$ cat src/rtl/blast_pkg.sv
// Shared types and default widths for the BLAST seed-scan sequencer.
package blast_pkg;

    // Default field widths of a hit record.
    localparam int SCORE_W = 6;
    localparam int LOC_W   = 9;
    localparam int WORD_W  = 16;
    localparam int OFF_W   = 8;

    // Sequencer states.
    typedef enum logic [2:0] {
        IDLE,
        LOAD_Q,
        WAIT_DB,
        WAIT,
        EVAL,
        EMIT,
        DONE
    } state_t;

endpackage

$ cat src/rtl/blast_hit_reg.sv
// Hit output register: captures one hit record and holds it stable until
// the consumer accepts it with hit_ready.
module blast_hit_reg #(
    parameter int SCORE_W = blast_pkg::SCORE_W,
    parameter int LOC_W   = blast_pkg::LOC_W,
    parameter int WORD_W  = blast_pkg::WORD_W,
    parameter int OFF_W   = blast_pkg::OFF_W
) (
    input  logic               clk,
    input  logic               rst,
    input  logic               capture,
    input  logic [SCORE_W-1:0] score,
    input  logic [LOC_W-1:0]   loc,
    input  logic [WORD_W-1:0]  word,
    input  logic [OFF_W-1:0]   off,
    input  logic               hit_ready,
    output logic               hit_valid,
    output logic [SCORE_W-1:0] hit_score,
    output logic [LOC_W-1:0]   hit_qloc,
    output logic [WORD_W-1:0]  hit_word,
    output logic [OFF_W-1:0]   hit_off
);

    // Load a new record on capture, drop valid once the consumer takes it.
    always_ff @(posedge clk or negedge rst) begin
        if (!rst) begin
            hit_valid <= 1'b0;
            hit_score <= '0;
            hit_qloc  <= '0;
            hit_word  <= '0;
            hit_off   <= '0;
        end else if (capture) begin
            // NOTE: non-blocking assignments keep every register updating from
            // pre-edge values, so ordering inside the block cannot race.
            hit_valid <= 1'b1;
            hit_score <= score;
            hit_qloc  <= loc;
            hit_word  <= word;
            hit_off   <= off;
        end else if (hit_valid && hit_ready) begin
            hit_valid <= 1'b0;
        end
    end

endmodule

$ cat src/rtl/blast_scan_ctrl.sv
// BLAST seed-scan sequencer: loads the query, streams database words into the
// shift register, steps it one nucleotide at a time, waits out the comparator
// latency and reports hits through a valid/ready hit record interface.
module blast_scan_ctrl #(
    parameter int DATA_W  = 512,
    parameter int SHIFTS  = 246,
    parameter int CMP_LAT = 2,
    parameter int SCORE_W = blast_pkg::SCORE_W,
    parameter int LOC_W   = blast_pkg::LOC_W,
    parameter int WORD_W  = blast_pkg::WORD_W
) (
    input  logic                        clk,
    input  logic                        rst,
    input  logic                        start,
    input  logic [SCORE_W-1:0]          thresh,
    input  logic                        query_valid,
    output logic                        query_ready,
    output logic                        qry_load,
    input  logic                        db_valid,
    input  logic                        db_last,
    output logic                        db_ready,
    output logic                        sr_load,
    output logic                        sr_shift,
    input  logic [SCORE_W-1:0]          arr_score,
    input  logic [LOC_W-1:0]            arr_loc,
    output logic                        hit_valid,
    input  logic                        hit_ready,
    output logic [SCORE_W-1:0]          hit_score,
    output logic [LOC_W-1:0]            hit_qloc,
    output logic [WORD_W-1:0]           hit_word,
    output logic [blast_pkg::OFF_W-1:0] hit_off,
    output logic                        busy,
    output logic                        done
);
    import blast_pkg::*;

    // A word cannot be shifted further than the nucleotides it holds.
    localparam int NT_PER_WORD = DATA_W / 2;
    localparam int LAST_OFF    = ((SHIFTS < NT_PER_WORD) ? SHIFTS : NT_PER_WORD) - 1;
    localparam int LAT_W       = (CMP_LAT > 1) ? $clog2(CMP_LAT) : 1;

    localparam logic [OFF_W-1:0] OFF_LAST = OFF_W'(LAST_OFF);
    localparam logic [LAT_W-1:0] LAT_LAST = LAT_W'(CMP_LAT - 1);

    state_t               state;
    logic [SCORE_W-1:0]   thr;
    logic [WORD_W-1:0]    word;
    logic [OFF_W-1:0]     off;
    logic [LAT_W-1:0]     lat_cnt;
    logic                 last;
    logic                 hit_now;
    logic                 advance;

    assign qry_load = query_valid & query_ready;
    assign sr_load  = db_valid & db_ready;

    // Hit decision in EVAL, and the advance condition shared by EVAL and EMIT.
    assign hit_now = (state == EVAL) && (thr != '0) && (arr_score >= thr);
    assign advance = ((state == EVAL) && !hit_now) ||
                     ((state == EMIT) && hit_valid && hit_ready);

    // Sequencer FSM with counters and registered handshake/strobe outputs.
    always_ff @(posedge clk or negedge rst) begin
        if (!rst) begin
            state       <= IDLE;
            thr         <= '0;
            word        <= '0;
            off         <= '0;
            lat_cnt     <= '0;
            last        <= 1'b0;
            query_ready <= 1'b0;
            db_ready    <= 1'b0;
            sr_shift    <= 1'b0;
            busy        <= 1'b0;
            done        <= 1'b0;
        end else begin
            sr_shift <= 1'b0;
            done     <= 1'b0;
            case (state)
                IDLE: begin
                    if (start) begin
                        thr         <= thresh;
                        word        <= '0;
                        query_ready <= 1'b1;
                        busy        <= 1'b1;
                        state       <= LOAD_Q;
                    end
                end
                LOAD_Q: begin
                    if (query_valid) begin
                        query_ready <= 1'b0;
                        db_ready    <= 1'b1;
                        state       <= WAIT_DB;
                    end
                end
                WAIT_DB: begin
                    if (db_valid) begin
                        db_ready <= 1'b0;
                        last     <= db_last;
                        off      <= '0;
                        lat_cnt  <= '0;
                        state    <= WAIT;
                    end
                end
                WAIT: begin
                    if (lat_cnt == LAT_LAST) begin
                        state <= EVAL;
                    end else begin
                        lat_cnt <= lat_cnt + LAT_W'(1);
                    end
                end
                EVAL, EMIT: begin
                    if (hit_now) begin
                        state <= EMIT;
                    end else if (advance) begin
                        if (off < OFF_LAST) begin
                            sr_shift <= 1'b1;
                            off      <= off + OFF_W'(1);
                            lat_cnt  <= '0;
                            state    <= WAIT;
                        end else if (last) begin
                            done  <= 1'b1;
                            state <= DONE;
                        end else begin
                            if (word != '1) begin
                                word <= word + WORD_W'(1);
                            end
                            db_ready <= 1'b1;
                            state    <= WAIT_DB;
                        end
                    end
                end
                DONE: begin
                    busy  <= 1'b0;
                    state <= IDLE;
                end
                default: state <= IDLE;
            endcase
        end
    end

    blast_hit_reg #(
        .SCORE_W (SCORE_W),
        .LOC_W   (LOC_W),
        .WORD_W  (WORD_W),
        .OFF_W   (OFF_W)
    ) u_hit_reg (
        .clk       (clk),
        .rst       (rst),
        .capture   (hit_now),
        .score     (arr_score),
        .loc       (arr_loc),
        .word      (word),
        .off       (off),
        .hit_ready (hit_ready),
        .hit_valid (hit_valid),
        .hit_score (hit_score),
        .hit_qloc  (hit_qloc),
        .hit_word  (hit_word),
        .hit_off   (hit_off)
    );

endmodule

$ cat config.mk
export PLATFORM = ihp-sg13g2
export DESIGN_NAME = blast_scan_ctrl
export DESIGN_NICKNAME = d
export VERILOG_FILES = /design/src/rtl/blast_pkg.sv /design/src/rtl/blast_hit_reg.sv /design/src/rtl/blast_scan_ctrl.sv
export SDC_FILE = /design/constraint.sdc
export NUM_CORES = 1
export LEC_CHECK = 0
export BUFFER_PORTS_ARGS = -buffer_cell sg13g2_buf_2
export CAP_MARGIN = 20
export CORE_MARGIN = 20
export CORE_UTILIZATION = 42
export CTS_CLUSTER_DIAMETER = 40
export DETAILED_ROUTE_END_ITERATION = 12
export PLACE_DENSITY = 0.63
export SLEW_MARGIN = 40
export SYNTH_ARGS = -nofsm -noshare
export SYNTH_HDL_FRONTEND = slang
export SYNTH_SLANG_ARGS = --single-unit
$ cat constraint.sdc
create_clock -name clk -period 1.27 [get_ports clk]
set_input_delay 0.127 -clock clk [delete_from_list [all_inputs] [get_ports clk]]
set_output_delay 0.127 -clock clk [all_outputs]
set_load 0.1 [all_outputs]
$ cat ihp-sg13g2_excerpts/config.mk
# From ihp-sg13g2/config.mk (excerpt)
# The design's config.mk overrides what is set with ?=.
export DONT_USE_CELLS += \
sg13g2_lgcp_1 \
sg13g2_sighold \
sg13g2_slgcp_1 \
sg13g2_dfrbp_2
export MIN_ROUTING_LAYER    ?= Metal2
export MAX_ROUTING_LAYER    ?= Metal5
$ cat ihp-sg13g2_excerpts/tech.lef
# From ihp-sg13g2/lef/sg13g2_tech.lef (excerpt)
LAYER Metal2
  TYPE ROUTING ;
  DIRECTION VERTICAL ;
  PITCH 0.48 ;
  WIDTH 0.20 ;
END Metal2
LAYER Metal3
  TYPE ROUTING ;
  DIRECTION HORIZONTAL ;
  PITCH 0.42 ;
  WIDTH 0.20 ;
END Metal3
LAYER Metal4
  TYPE ROUTING ;
  DIRECTION VERTICAL ;
  PITCH 0.48 ;
  WIDTH 0.20 ;
END Metal4
LAYER Metal5
  TYPE ROUTING ;
  DIRECTION HORIZONTAL ;
  PITCH 0.42 ;
  WIDTH 0.20 ;
END Metal5
# From ihp-sg13g2/lef/sg13g2_stdcell.lef (excerpt)
SITE CoreSite
  CLASS CORE ;
  SIZE 0.48 BY 3.78 ;
END CoreSite
$ cat ihp-sg13g2_excerpts/setRC.tcl
# From ihp-sg13g2/setRC.tcl (excerpt)
# kohm/um and pF/um, for estimates until the routed wires are extracted.
set_layer_rc -layer Metal2 -resistance 2.53519E-03 -capacitance 1.69121E-04
set_layer_rc -layer Metal3 -resistance 1.54329E-03 -capacitance 1.82832E-04
set_layer_rc -layer Metal4 -resistance 6.31424E-04 -capacitance 1.66454E-04
set_layer_rc -layer Metal5 -resistance 6.84051E-04 -capacitance 8.57431E-05
set_wire_rc -signal -resistance 2.07259E-03 -capacitance 1.73072E-04
set_wire_rc -clock -resistance 2.48603E-03 -capacitance 1.44812E-04
$ cat ihp-sg13g2_excerpts/cells.lib
/* Excerpt of the cell library that the flow read, with its values unchanged. Cells: for some kinds
   of gate, the type with the most instances after synthesis (run 1). It also covers part of the
   worst setup path after synthesis (run 1). Delay tables are given for some arcs of that path.
   Other cells, attributes and tables are omitted. */
/* ihp-sg13g2/lib/sg13g2_stdcell_typ_1p20V_25C.lib */
library (sg13g2_stdcell_typ_1p20V_25C) {
  delay_model : table_lookup;
  capacitive_load_unit (1,pf);
  leakage_power_unit : "1pW";
  time_unit : "1ns";
  voltage_unit : "1V";
  nom_temperature : 25;
  nom_voltage : 1.2;
  operating_conditions (sg13g2_stdcell_typ_1p20V_25C) {
    process : 1;
    temperature : 25;
    voltage : 1.2;
  }
  lu_table_template (TIMING_DELAY_7x7ds1) {
    variable_1 : input_net_transition;
    variable_2 : total_output_net_capacitance;
  }
  cell (sg13g2_a21oi_1) {
    area : 9.072;
    pin (Y) {
      direction : "output";
      function : "!((A1*A2)+B1)";
      max_capacitance : 0.3;
      timing () {
        related_pin : "A2";
        timing_sense : negative_unate;
        timing_type : combinational;
        cell_rise (TIMING_DELAY_7x7ds1) {
          index_1 ("0.0186, 0.0966, 0.174, 0.3294, 0.6408, 1.263, 2.5074");
          index_2 ("0.001, 0.0234, 0.039, 0.0648, 0.108, 0.18, 0.3");
          values ( \
            "0.0549455, 0.186451, 0.276798, 0.42621, 0.675843, 1.09195, 1.7847", \
            "0.0831245, 0.219637, 0.310125, 0.459486, 0.709508, 1.12567, 1.81979", \
            "0.100136, 0.247476, 0.338835, 0.488364, 0.738427, 1.15533, 1.84734", \
            "0.12236, 0.296557, 0.393826, 0.546295, 0.796906, 1.21322, 1.90683", \
            "0.149599, 0.375366, 0.487611, 0.654506, 0.914106, 1.33362, 2.02739", \
            "0.180584, 0.486707, 0.627909, 0.826543, 1.11728, 1.56075, 2.26428", \
            "0.221985, 0.635455, 0.826465, 1.08257, 1.43728, 1.94731, 2.70578" \
          );
        }
      }
    }
    pin (A1) {
      direction : "input";
      capacitance : 0.00301392;
    }
    pin (A2) {
      direction : "input";
      capacitance : 0.00304949;
    }
    pin (B1) {
      direction : "input";
      capacitance : 0.00287829;
    }
  }
  cell (sg13g2_buf_2) {
    area : 9.072;
    pin (X) {
      direction : "output";
      function : "A";
      max_capacitance : 0.6;
      timing () {
        related_pin : "A";
        timing_sense : positive_unate;
        timing_type : combinational;
        cell_rise (TIMING_DELAY_7x7ds1) {
          index_1 ("0.0186, 0.0966, 0.174, 0.3294, 0.6408, 1.263, 2.5074");
          index_2 ("0.001, 0.0468, 0.078, 0.1296, 0.216, 0.36, 0.6");
          values ( \
            "0.0560683, 0.126202, 0.169967, 0.241918, 0.362315, 0.562233, 0.895548", \
            "0.0935084, 0.164723, 0.20844, 0.280341, 0.400506, 0.601202, 0.934418", \
            "0.117733, 0.190429, 0.234213, 0.306203, 0.42641, 0.626761, 0.960431", \
            "0.152792, 0.229717, 0.272788, 0.344359, 0.46425, 0.664215, 0.997503", \
            "0.200937, 0.287749, 0.330368, 0.401223, 0.520785, 0.719891, 1.05289", \
            "0.26609, 0.368462, 0.411913, 0.48229, 0.601108, 0.800279, 1.13212", \
            "0.354724, 0.48041, 0.528316, 0.600564, 0.719995, 0.917843, 1.24889" \
          );
        }
      }
    }
    pin (A) {
      direction : "input";
      capacitance : 0.00261926;
    }
  }
  cell (sg13g2_dfrbpq_1) {
    area : 48.9888;
    cell_leakage_power : 510.516;
    pin (Q) {
      direction : "output";
      function : "IQ";
      max_capacitance : 0.3;
    }
    pin (CLK) {
      direction : "input";
      capacitance : 0.00276968;
    }
    pin (D) {
      direction : "input";
      capacitance : 0.00141962;
    }
    pin (RESET_B) {
      direction : "input";
      capacitance : 0.00508666;
    }
    ff (IQ,IQN) {
      clear : "RESET_B'";
      clocked_on : "CLK";
      next_state : "D";
    }
  }
  cell (sg13g2_nand2_1) {
    area : 7.2576;
    cell_leakage_power : 81.2456;
    pin (Y) {
      direction : "output";
      function : "!(A*B)";
      max_capacitance : 0.3;
    }
    pin (A) {
      direction : "input";
      capacitance : 0.00288593;
    }
    pin (B) {
      direction : "input";
      capacitance : 0.00297812;
    }
  }
  cell (sg13g2_nand3_1) {
    area : 9.072;
    pin (Y) {
      direction : "output";
      function : "!(A*B*C)";
      max_capacitance : 0.3;
      timing () {
        related_pin : "B";
        timing_sense : negative_unate;
        timing_type : combinational;
        cell_fall (TIMING_DELAY_7x7ds1) {
          index_1 ("0.0186, 0.0966, 0.174, 0.3294, 0.6408, 1.263, 2.5074");
          index_2 ("0.001, 0.0234, 0.039, 0.0648, 0.108, 0.18, 0.3");
          values ( \
            "0.0533148, 0.188643, 0.281644, 0.435409, 0.692412, 1.12095, 1.83511", \
            "0.0793009, 0.223065, 0.316535, 0.470481, 0.727995, 1.15692, 1.87092", \
            "0.0964369, 0.254611, 0.349713, 0.504202, 0.761771, 1.19054, 1.9057", \
            "0.119542, 0.308527, 0.411013, 0.569884, 0.82877, 1.25777, 1.97299", \
            "0.151558, 0.395689, 0.514605, 0.689952, 0.960926, 1.39386, 2.10871", \
            "0.19783, 0.52577, 0.675432, 0.886294, 1.19177, 1.65365, 2.38264", \
            "0.268195, 0.709684, 0.911292, 1.18024, 1.55747, 2.09096, 2.88425" \
          );
        }
      }
    }
    pin (A) {
      direction : "input";
      capacitance : 0.00287977;
    }
    pin (B) {
      direction : "input";
      capacitance : 0.00300949;
    }
    pin (C) {
      direction : "input";
      capacitance : 0.00297917;
    }
  }
  cell (sg13g2_o21ai_1) {
    area : 9.072;
    cell_leakage_power : 126.64;
    pin (Y) {
      direction : "output";
      function : "!((A1+A2)*B1)";
      max_capacitance : 0.3;
    }
    pin (A1) {
      direction : "input";
      capacitance : 0.00337155;
    }
    pin (A2) {
      direction : "input";
      capacitance : 0.0033406;
    }
    pin (B1) {
      direction : "input";
      capacitance : 0.00320963;
    }
  }
}
# Word-level counts from Yosys, hierarchy flattened

Index checks and enable logic that the tools add are counted.

Bits in registers: 80
Input port bits: 28
Output and inout bits: 47

Add/subtract/negate cells: 3
Magnitude comparators: 2
Eq/ne operators: 18
Muxes and demuxes: 48
Bitwise logic cells: 2
Reduce and logical (&&, ||, !) cells: 27

Operator list:

| kind                                                 | count |
|---|---|
| two-way mux 16 bit                                   | 6 |
| two-way mux 8 bit                                    | 4 |
| case mux 16 bit (2 select lines)                     | 1 |
| two-way mux 3 bit                                    | 8 |
| two-way mux 1 bit                                    | 23 |
| inequality test 2 bit (second input constant)        | 10 |
| adder 16 x 1 -> 16 bit (second input constant)       | 1 |
| inequality test 16 bit (second input constant)       | 1 |
| case mux 8 bit (2 select lines)                      | 1 |
| case mux 3 bit (5 select lines)                      | 1 |
| AND reduction 5 bit                                  | 3 |
| AND reduction 7 bit                                  | 2 |
| nonzero test 2 bit                                   | 5 |
| equality test 3 bit (second input constant)          | 3 |
| adder 8 x 1 -> 8 bit (second input constant)         | 1 |
| < comparator 8 bit (second input constant)           | 1 |
| equality test 3 x 2 -> 1 bit (second input constant) | 2 |
| greater-or-equal comparator 6 bit                    | 1 |
| logical AND 1 bit                                    | 6 |
| case mux 1 bit (3 select lines)                      | 2 |
| AND reduction 2 bit                                  | 3 |
| nonzero test 3 bit                                   | 2 |
| nonzero test 6 bit                                   | 1 |
| case mux 1 bit (2 select lines)                      | 2 |
| 9 further kinds                                      | 10 |

# Logic depth before layout (Yosys ltp)

Gate-level depths: netlist (run 1).

Word-level depth: 9
Depth in mapped cells: 9
Gate-level depth less buffers: 6

# Modules after synthesis

From an unflattened synthesis (run 1), not the netlist that was laid out.

Cells, all modules: 348
Area total of the unflattened synthesis: 7043.3 µm²

By module, submodules not included:

| module          | instances | cells each | area each (µm²) | sequential area each (µm²) |
|---|---|---|---|---|
| blast_scan_ctrl | 1         | 262        | 4131.2          | 1959.6 |
| blast_hit_reg   | 1         | 86         | 2912.1          | 1959.6 |

# Worst setup path before layout (run 1)

No wires, ideal clock.

Kind: reg2reg
From: register u_hit_reg.hit_valid
To: register word[10]
Setup time: 0.128 ns
Data arrival time: 1.272 ns
Path slack: -0.130 ns
Stages on the path, launching flop included: 8
Buffers on the path: 1
Cell sequence: dfrbpq_1 -> nand2_1 -> a21oi_1 -> nand3b_1 -> a22oi_1 -> buf_2 -> nand3_1 -> a22oi_1

Word-level cells in the longest chain between the ends: 5

RTL lines:

| item                            | line                   | RTL |
|---|---|---|
| start: declaration              | blast_hit_reg.sv:17    | `output logic hit_valid,` |
| start signal: assignment        | blast_hit_reg.sv:27    | `hit_valid <= 1'b0;` |
| start signal: assignment        | blast_hit_reg.sv:35    | `hit_valid <= 1'b1;` |
| start signal: assignment        | blast_hit_reg.sv:41    | `hit_valid <= 1'b0;` |
| logical AND 1 bit (2 in series) | blast_scan_ctrl.sv:60  | `((state == EMIT) && hit_valid && hit_ready);` |
| logical OR 1 bit                | blast_scan_ctrl.sv:59  | `assign advance = ((state == EVAL) && !hit_now) \|\|` |
| inequality test 2 bit (no line) | --                     |  |
| AND reduction 7 bit (no line)   | --                     |  |
| end signal: assignment          | blast_scan_ctrl.sv:126 | `word <= word + WORD_W'(1);` |
| end: declaration                | blast_scan_ctrl.sv:47  | `logic [WORD_W-1:0] word;` |

No other way between the ends.
A chain may end at the register's enable or synchronous reset.

# Worst setup path after layout (run 1)

From: register off[1]
To: register word[14]

Word-level cells in the longest chain between the ends: 3

RTL lines:

| item                            | line                   | RTL |
|---|---|---|
| start: declaration              | blast_scan_ctrl.sv:48  | `logic [OFF_W-1:0] off;` |
| start signal: assignment        | blast_scan_ctrl.sv:118 | `off <= off + OFF_W'(1);` |
| < comparator 8 bit              | blast_scan_ctrl.sv:116 | `if (off < OFF_LAST) begin` |
| inequality test 2 bit (no line) | --                     |  |
| AND reduction 7 bit (no line)   | --                     |  |

No other way between the ends.

# The excerpt's cells in the synthesized netlist (run 1)

Instances and area:

| library cell     | count | area (µm²) |
|---|---|---|
| dfrbpq_1         | 80    | 3919.1 |
| o21ai_1          | 44    | 399.2 |
| nand2_1          | 33    | 239.5 |
| a21oi_1          | 30    | 272.2 |
| nand3_1          | 16    | 145.2 |
| buf_2            | 5     | 45.4 |
| other types (25) | 166   | 1864.9 |
| total            | 374   | 6885.3 |

# Slew, load and delay along the worst setup path after synthesis (run 1)

No wires, ideal clock.

Kind: reg2reg
Clock arrival at the launching flip-flop: 0.0000 ns

Arcs:

| library cell | arc      | edges        | input slew (ns) | fanout | load capacitance (pF) | cell delay (ns) |
|---|---|---|---|---|---|---|
| dfrbpq_1     | CLK to Q | rise to rise | 0.0000          | 4      | 0.1088                | 0.4495 |
| nand2_1      | A to Y   | rise to fall | 0.4456          | 1      | 0.0030                | 0.1101 |
| a21oi_1      | A2 to Y  | fall to rise | 0.0906          | 5      | 0.0142                | 0.1614 |
| nand3b_1     | B to Y   | rise to fall | 0.1462          | 1      | 0.0030                | 0.1053 |
| a22oi_1      | B2 to Y  | fall to rise | 0.0665          | 4      | 0.0114                | 0.1299 |
| buf_2        | A to X   | rise to rise | 0.1445          | 10     | 0.0306                | 0.1551 |
| nand3_1      | B to Y   | rise to fall | 0.0754          | 1      | 0.0029                | 0.0842 |
| a22oi_1      | B1 to Y  | fall to rise | 0.0614          | 1      | 0.0014                | 0.0763 |

Data arrival time: 1.2718 ns
Data required time: 1.1417 ns
Path slack: -0.1302 ns

==> run summary, run 1 <==
clock buffer count from CTS - 17
relative slew slack - 90.71%
Req. time, crit path - 1.46 ns
largest area contributor in the netlist - dfrbpq_1
vias per cell - 5.779
crit path capture type - flop
boundary pin count - 75
Pleak - 482.3 nW
area grow syn2layout - 35.65%
area fraction of the dominant cell type after synthesis - 56.92%
placed cell area - 8036 sq um
synthesized area per cell - 18.41 sq um
Remaining DRCs - 0
commonest non-fill, non-tap cells in the layout - buf_2, buf_1, dfrbpq_1
Tot GR Track Use - 6.790%
status - finished, violations left
cells along the critical path - o21ai_1, buf_1, a21oi_2, nand3b_1, a22oi_1, buf_8, buf_8, nand4_1, a22oi_1
Slew @ Worst Pin - 0.2330 ns
DR vias - 3398
n_diodes - 0
H-Tree Depth - 4
Die Y - 168.0 um
final hold vios - 0
Final Slew Violations - 0
DR iter-0 viols - 197
Max Root-Sink Buffers - 2
final worst-path cycle share - 103.4%
number of clock sinks - 80
CP max-delay cell - dfrbpq_1
grt ovf - 0
gpl congestion - 0.5382
distinct cell type count after synthesis - 31
CP Buf/Inv Count - 3
CP arrival - 1.51 ns
Die X - 168.0 um
total die area - 28240 sq um
count of final setup violators - 12
synthesized flop and latch total - 80
Detail Placement HPWL - 10640 um
warnings from Yosys - 1
Worst-Skew Late Latency - 0.33 ns
final wirelength - 14460 um
failing checks - fanout limit, setup timing
CTS clk-pin slew, worst paths - 0.04 ns
Max VDD drop - 24.25 mV
fraction of layout cells with a size suffix above 1 - 25.17%
Initial DRT Pass Iterations - 4
Port Buffers - 74
nets@finish - 604
initial antenna violation count - 0
number of global-route vias before repair - 3462
max-fanout violation count - 1
critical path class - reg2reg
TAP cells - 0
Starting Density - 43.23%
final instance area - 9341 sq um
Hold WC Path Type - in2reg
post-DR wirelength/cell - 24.60 um
Synthesized Nets - 402
worst setup margin - -0.04321 ns
RSZ-0062 raised after global routing - true
max_cap viols - 0
Largest stage delay, worst path - 0.20 ns
ANT nets after route - 0
global-route wire length before repair - 21980 um
synthesized cell area - 6886 sq um
Cells after Synth - 374
power per standard cell area - 1221 nW/um^2
Design Power - 0.01140 W
sequential share of the synthesized area - 56.92%
CP delay by family, top - compound AO/OA/AOI/OAI gates
commonest non-fill, non-tap cell in the layout - buf_2
post-route minimum period - 1.313 ns
startpoint types - flop
most area-consuming cells after synthesis - dfrbpq_1, mux2_1, o21ai_1
fmax - 761.5 MHz
skew final - 0.004667 ns
std cell rows - 33
largest net degree at the start of global routing - 17
CP Max Fanout - 7
Root Buffer - buf_4
core area - 15930 sq um
CTS tree - done
stage by stage:
step           util (%)  worst slack, ns  setup TNS (ns)  instances  hold slack, ns
3_3_place_gp      50.46         -0.06654         -0.4579        509          0.2726
6_report          58.65         -0.04321         -0.1843        588         0.01815
2_1_floorplan         -        0.0008957               0        374          0.2008
4_1_cts           56.30         -0.01013        -0.01647        569        0.007483
3_5_place_dp      50.46         -0.06872         -0.9569        509          0.2754
5_1_grt           58.65          -0.1486          -3.506        588         0.01216
cells by family (layout without fill, tap and decap cells):
family,count (synthesis),count (layout),share of synthesized area [%]
xor+xnor,3,3,0.6324
compound gates,98,98,14.04
buf+inv,45,259,5.191
mux,31,31,8.169
flops,80,80,56.92
simple gates,117,117,15.05
registers in the layout, summed over array words and instances (netlist names):
register             flops
u_hit_reg.hit_off        8
thr                      6
sr_shift                 1
busy                     1
done                     1
u_hit_reg.hit_score      6
u_hit_reg.hit_word      16
state                    3
u_hit_reg.hit_qloc       9
word                    16
query_ready              1
off                      8
u_hit_reg.hit_valid      1
lat_cnt                  1
db_ready                 1
last                     1
Yosys cell counts (all sizes together):
library cell and instances:
or2 1, o21ai 44, mux2 31, nand3 16
inv 26, nor2 17, xor2 2, nor2b 7
nand2b 10, a221oi 3, a21o 13, nor4 6
xnor2 1, buf 19, nand3b 2, nand2 34
and2 9, dfrbpq 80, nor3 4, and4 1
a22oi 8, a21oi 30, nand4 6, and3 4
timing repair:
action / 4_1_cts / 5_1_grt
endpoints found under the setup margin: 44 / 66
endpoints found under the hold margin: 21 / 1
cloned: 0 / 0
setup buffers: 8 / 20
hold buffers: 21 / 1
resized for setup: 8 / 38
pin swaps: 6 / 34
worst reg2reg max path, stage by stage (launching register included):
cell,delay [ns]
dfrbpq_1,0.20
o21ai_1,0.11
buf_1,0.10
a21oi_2,0.08
nand3b_1,0.11
a22oi_1,0.13
buf_8,0.13
buf_8,0.08
nand4_1,0.11
a22oi_1,0.11
path summary, 6_finish.rpt:
check | startpoint | endpoint | slack, ns | depth (start not counted)
min | start | busy$_DFFE_PN0P_ | 0.02 | 3
min in group asynchronous | rst | u_hit_reg.hit_off[4]$_DFFE_PN0P_ | 0.05 | 1
max in group asynchronous | rst | off[0]$_DFFE_PN0P_ | 0.82 | 3
min reg2reg | u_hit_reg.hit_word[1]$_DFFE_PN0P_ | u_hit_reg.hit_word[1]$_DFFE_PN0P_ | 0.28 | 2
max reg2reg | off[1]$_DFFE_PN0P_ | word[14]$_DFFE_PN0P_ | -0.04 | 9
max | off[1]$_DFFE_PN0P_ | word[14]$_DFFE_PN0P_ | -0.04 | 9
final cells by class:
type | count | area (sq um)
repair buffers | 202 | 2092
inverters | 26 | 141.5
flip-flops and latches | 80 | 3930
multi-input cells | 249 | 2684
fillers | 828 | 6586
clock buffers | 31 | 493.5
power breakdown:
group / internal (W) / switching [W]
combinational: 0.00136 / 0.00307
sequential: 0.00481 / 0.000401
clock: 0.00107 / 0.000687
total: 0.00724 / 0.00416
layer usage:
metal | global-route usage, % | routed length (um)
Metal2 | 16.60 | 7608
Metal3 | 11.18 | 6628
Metal4 | 0 | 226
Metal5 | 0 | 0
(Power assumes the default switching activity.)
==> inputs of run 2 (changes only) <==
Settings changed: PLACE_DENSITY 0.63 to 0.68.
==> run summary, run 2 (synthesized netlist as in run 1, its figures left out) <==
status - finished, violations left
failing checks - fanout limit
Pleak - 484.1 nW (+0.37%)
CP arrival - 1.46 ns (-0.05 ns)
Max VDD drop - 12.23 mV (-50%)
DR iter-0 viols - 145 (-26%)
final instance area - 9353 sq um (+0.14%)
critical path class - reg2reg
Worst-Skew Late Latency - 0.33 ns (about the same)
core area - 15930 sq um (unchanged)
R2R cell count - 11 (+2)
post-route minimum period - 1.269 ns (-0.04462 ns)
Cells after DPL - 512 (+0.59%)
Final Slew Violations - 0 (unchanged)
Port Buffers - 74 (unchanged)
largest registers - u_hit_reg.hit_word (16), word (16), u_hit_reg.hit_qloc (9)
CTS clk-pin slew, worst paths - 0.04 ns (about the same)
Reg-to-Reg End - off[2]$_DFFE_PN0P_
CTS tree - done
Req. time, crit path - 1.46 ns (about the same)
number of global-route vias before repair - 3506 (+1.3%)
Slew @ Worst Pin - 0.2337 ns (+0.0006859 ns)
ANT nets after route - 0 (unchanged)
Max Root-Sink Buffers - 2 (unchanged)
std cell rows - 33 (unchanged)
min-delay src - start
startpoint types - flop
CP Max Fanout - 3 (-4)
Hold Path Stages - 3 (unchanged)
Starting Density - 43.23% (unchanged)
max-fanout violation count - 1 (unchanged)
global-route wire length before repair - 22020 um (+0.16%)
placed cell area - 8047 sq um (+0.14%)
n_diodes - 0 (unchanged)
WHS Endpoint - busy$_DFFE_PN0P_
fmax - 788.3 MHz (+3.5%)
vias per cell - 5.854 (+1.3%)
H-Tree Depth - 4 (unchanged)
final hold vios - 0 (unchanged)
Die X - 168.0 um (unchanged)
gpl congestion - 0.5364 (-0.33%)
Hold WC Path Type - in2reg
power per standard cell area - 1226 nW/um^2 (+0.47%)
final worst-path cycle share - 99.89% (-3.5 points)
nets@finish - 597 (-1.2%)
Remaining DRCs - 0 (unchanged)
commonest non-fill, non-tap cells in the layout - buf_2, buf_1, dfrbpq_1
TAP cells - 0 (unchanged)
Root Buffer - buf_4
count of final setup violators - 0 (-12)
number of clock sinks - 80 (unchanged)
fraction of layout cells with a size suffix above 1 - 25.47% (+0.30 points)
RSZ-0062 raised after global routing - true
area grow syn2layout - 35.84%
total die area - 28240 sq um (unchanged)
final wirelength - 14160 um (-2.1%)
Non-Filler Instances - 581 (-1.2%)
r2r startpoint - off[5]$_DFFE_PN0P_
skew final - 0.003005 ns (-0.001662 ns)
DR vias - 3401 (+0.088%)
largest net degree at the start of global routing - 17 (unchanged)
final core utilization - 58.73% (+0.080 points)
Detail Placement HPWL - 10700 um (+0.61%)
relative slew slack - 90.68% (about the same)
R2R setup slack - 0.001 ns (+0.04 ns)
initial antenna violation count - 0 (unchanged)
commonest non-fill, non-tap cell in the layout - buf_2
crit path capture type - flop
Initial DRT Pass Iterations - 4 (unchanged)
max_cap viols - 0 (unchanged)
grt ovf - 0 (unchanged)
Tot GR Track Use - 6.787% (about the same)
worst hold margin - 0.03592 ns (+0.01777 ns)
clock buffer count from CTS - 17 (unchanged)
Die Y - 168.0 um (unchanged)
post-DR wirelength/cell - 24.37 um (-0.91%)
boundary pin count - 75 (unchanged)
Layout fillers - 815 (-1.6%)
[run 2: cell types whose count changed in the layout (fill, tap and decap cells not counted), moves of 2 or more]
cell	before	now
nand2_1	33	29
buf_2	90	88
nand2_2	1	5
buf_1	87	81
buf_16	1	3
[run 2: routing by layer]
layer / part of all wire [%] / global-route usage (%) / wire, um
Metal2: 52 / 16.91 / 7328
Metal3: 46 / 10.93 / 6469
Metal4: 2.6 / 0 / 362
Metal5: 0 / 0 / 0
[run 2: stage by stage]
step	setup slack, ns	setup TNS [ns]	power (W)
2_1_floorplan	0.0008957	0	0.008304
3_3_place_gp	0.008720	0	0.009327
3_5_place_dp	-0.05652	-0.8411	0.009416
4_1_cts	-0.01923	-0.03542	0.01124
5_1_grt	-0.07026	-1.246	0.01199
6_report	0.001403	0	0.01147
[run 2: how the worst max path moves through the flow]
stage,startpoint,slack (ns),cells after the start,endpoint
global route,off[7]$_DFFE_PN0P_,-0.07,11,off[2]$_DFFE_PN0P_
global placement,arr_score[4],0.009,10,word[9]$_DFFE_PN0P_
floorplan,word[1]$_DFFE_PN0P_,0.0009,8,word[0]$_DFFE_PN0P_
detailed placement,arr_score[4],-0.06,10,word[2]$_DFFE_PN0P_
CTS,off[5]$_DFFE_PN0P_,-0.02,8,word[14]$_DFFE_PN0P_
finish,off[5]$_DFFE_PN0P_,0.001,11,off[2]$_DFFE_PN0P_
[run 2: what timing repair did]
item	CTS	global route
setup buffers	4	12
cloned	0	0
pin swaps	6	18
hold buffers	21	1
endpoints found under the hold margin	22	1
gates resized for setup	10	42
endpoints found under the setup margin	33	53
[run 2: worst max-delay path: stages, from the launching register on]
cell,delay (ns)
dfrbpq_1,0.18
nand4_1,0.11
buf_2,0.11
buf_1,0.07
buf_1,0.06
buf_2,0.08
a21o_1,0.12
buf_2,0.09
nand4_1,0.05
a21oi_1,0.05
xnor2_1,0.11
o21ai_1,0.12
[run 2: power breakdown]
| part | switching, W | total, W | internal [W] |
|---|---|---|---|
| clock | 0.000667 | 0.00174 | 0.00107 |
| combinational | 0.00309 | 0.00450 | 0.00141 |
| sequential | 0.000411 | 0.00523 | 0.00482 |
[run 2: final cells by class]
class | instances | area, sq um | share of cell area [%]
Sequential cell | 80 | 3930 | 42.02
Multi-Input combinational cell | 249 | 2691 | 28.77
Timing Repair Buffer | 195 | 2097 | 22.42
Clock buffer | 31 | 493.5 | 5.276
Inverter | 26 | 141.5 | 1.513
==> inputs of run 3 (changes only) <==
Settings changed: REMOVE_ABC_BUFFERS set to 1.
==> run summary, run 3 (synthesized netlist as in run 1, its figures left out) <==
sequential share of power - 46.5% (+0.9 points)
RSZ-0062 raised after global routing - true
status - finished, violations left
failing checks - fanout limit, setup timing
Remaining DRCs - 0 (unchanged)
CTS tree - done
critical path class - reg2reg
number of clock sinks - 80 (unchanged)
DR vias - 3267 (-3.9%)
Max VDD drop - 16.25 mV (+33%)
final instance area - 9105 sq um (-2.7%)
H-Tree Depth - 4 (unchanged)
ANT nets after route - 0 (unchanged)
Root Buffer - buf_4
final core utilization - 57.17% (-1.6 points)
switching part of the total - 36.55% (+0.17 points)
Max Root-Sink Buffers - 2 (unchanged)
boundary pin count - 75 (unchanged)
fraction of layout cells with a size suffix above 1 - 26.16% (+0.69 points)
clock buffer count from CTS - 17 (unchanged)
Layout fillers - 878 (+7.7%)
Clk network pwr share - 14.1% (-1.1 points)
Net Sw Power - 0.004082 W (-2.2%)
max-fanout violation count - 1 (unchanged)
placed cell area - 8070 sq um (+0.29%)
count of final setup violators - 1 (+1)
nets@finish - 588 (-1.5%)
total die area - 28240 sq um (unchanged)
vias per cell - 5.855 (about the same)
largest net degree at the start of global routing - 17 (unchanged)
post-route minimum period - 1.275 ns (+0.006854 ns)
n_diodes - 0 (unchanged)
cell-internal power - 0.007085 W (-2.9%)
Detail Placement HPWL - 10270 um (-4.1%)
startpoint types - flop
skew final - 0.003653 ns (+0.0006477 ns)
grt ovf - 0 (unchanged)
relative slew slack - 90.75% (about the same)
Die Y - 168.0 um (unchanged)
Tot GR Track Use - 6.380% (-0.41 points)
Hold WC Path Type - in2reg
DR iter-0 viols - 160 (+10%)
initial antenna violation count - 0 (unchanged)
final hold vios - 0 (unchanged)
TAP cells - 0 (unchanged)
Pleak - 486.8 nW (+0.55%)
final worst-path cycle share - 100.4% (+0.54 points)
CTS clk-pin slew, worst paths - 0.03 ns (about the same)
std cell rows - 33 (unchanged)
Req. time, crit path - 1.46 ns (about the same)
Worst-Skew Late Latency - 0.33 ns (about the same)
combinational power share - 39.4% (+0.2 points)
core area - 15930 sq um (unchanged)
global-route wire length before repair - 20850 um (-5.3%)
Port Buffers - 74 (unchanged)
CP Max Fanout - 6 (+3)
number of global-route vias before repair - 3380 (-3.6%)
setup slack after placement - -0.08343 ns (-0.02691 ns)
worst setup margin - -0.005451 ns (-0.006854 ns)
CP arrival - 1.47 ns (about the same)
commonest non-fill, non-tap cell in the layout - buf_2
total negative slack - -0.005451 ns (-0.005451 ns)
power per standard cell area - 1226 nW/um^2 (about the same)
fmax - 784.0 MHz (-0.54%)
final wirelength - 13450 um (-5.0%)
largest registers - u_hit_reg.hit_word (16), word (16), u_hit_reg.hit_qloc (9)
Slew @ Worst Pin - 0.2319 ns (-0.001760 ns)
commonest non-fill, non-tap cells in the layout - buf_2, dfrbpq_1, buf_1
crit path capture type - flop
max_cap viols - 0 (unchanged)
Die X - 168.0 um (unchanged)
post-DR wirelength/cell - 24.11 um (-1.1%)
Final Slew Violations - 0 (unchanged)
Initial DRT Pass Iterations - 4 (unchanged)
worst hold margin - 0.03280 ns (-0.003117 ns)
gpl congestion - 0.5015 (-6.5%)
Starting Density - 43.23% (unchanged)
area grow syn2layout - 32.23%
==> run 3: cell types whose count changed in the layout (fill, tap and decap cells not counted), moves of 2 or more <==
cell     delta
nand2_2     -3
a21oi_2     +7
buf_4       -2
a21oi_1     -7
nand2_1     +3
buf_16      -3
buf_1      -20
==> run 3: power groups by stage <==
stage               combinational [W]  sequential [W]  clock, W
detailed placement            0.00419         0.00521         0
CTS                           0.00426         0.00518   0.00162
global placement              0.00415         0.00518         0
floorplan                     0.00122         0.00700         0
finish                        0.00440         0.00519   0.00158
global route                  0.00467         0.00527   0.00170
==> run 3: layout make-up <==
| type | instances | area (sq um) | share of cell area (%) |
|---|---|---|---|
| flip-flops and latches | 80 | 3928 | 43.14 |
| multi-input cells | 249 | 2714 | 29.81 |
| repair buffers | 186 | 1929 | 21.18 |
| clock buffers | 17 | 391.9 | 4.304 |
| inverters | 26 | 141.5 | 1.554 |
==> run 3: layer usage <==
layer   global-route usage, %  up-vias  wire (um)
Metal1                      -     1747          -
Metal2                  16.10     1468       7530
Metal3                  10.12       52       5725
Metal4                      0        0        194
Metal5                      0        -          0
==> run 3: repair_timing <==
item | in CTS | in global routing
setup endpoints to repair | 20 | 56
hold buffers | 22 | 1
endpoints found under the hold margin | 22 | 1
setup buffers | 3 | 5
gates resized for setup | 5 | 35
pin swaps | 6 | 13
==> run 3: final timing paths <==
kind / from / to / depth (start not counted) / slack [ns]
min: start / busy$_DFFE_PN0P_ / 3 / 0.03
max reg2reg: thr[3]$_DFFE_PN0P_ / word[13]$_DFFE_PN0P_ / 9 / -0.005
min in group asynchronous: rst / word[11]$_DFFE_PN0P_ / 2 / 0.13
max: thr[3]$_DFFE_PN0P_ / word[13]$_DFFE_PN0P_ / 9 / -0.005
min reg2reg: u_hit_reg.hit_word[9]$_DFFE_PN0P_ / u_hit_reg.hit_word[9]$_DFFE_PN0P_ / 2 / 0.28
max in group asynchronous: rst / u_hit_reg.hit_word[6]$_DFFE_PN0P_ / 3 / 0.84
==> run 3: metrics by stage <==
| step | power [W] | instances |
|---|---|---|
| global route | 0.01164 | 558 |
| CTS | 0.01107 | 552 |
| finish | 0.01117 | 558 |
| global placement | 0.009330 | 510 |
| detailed placement | 0.009406 | 510 |
| floorplan | 0.008222 | 355 |
==> run 3: critical path, stage by stage, from the launching register on <==
cell and delay (ns):
dfrbpq_2 0.20, nand2b_1 0.08, o21ai_1 0.11, a221oi_1 0.12
buf_2 0.11, a22oi_1 0.11, buf_8 0.12, buf_8 0.07
nand3_1 0.09, a22oi_1 0.11
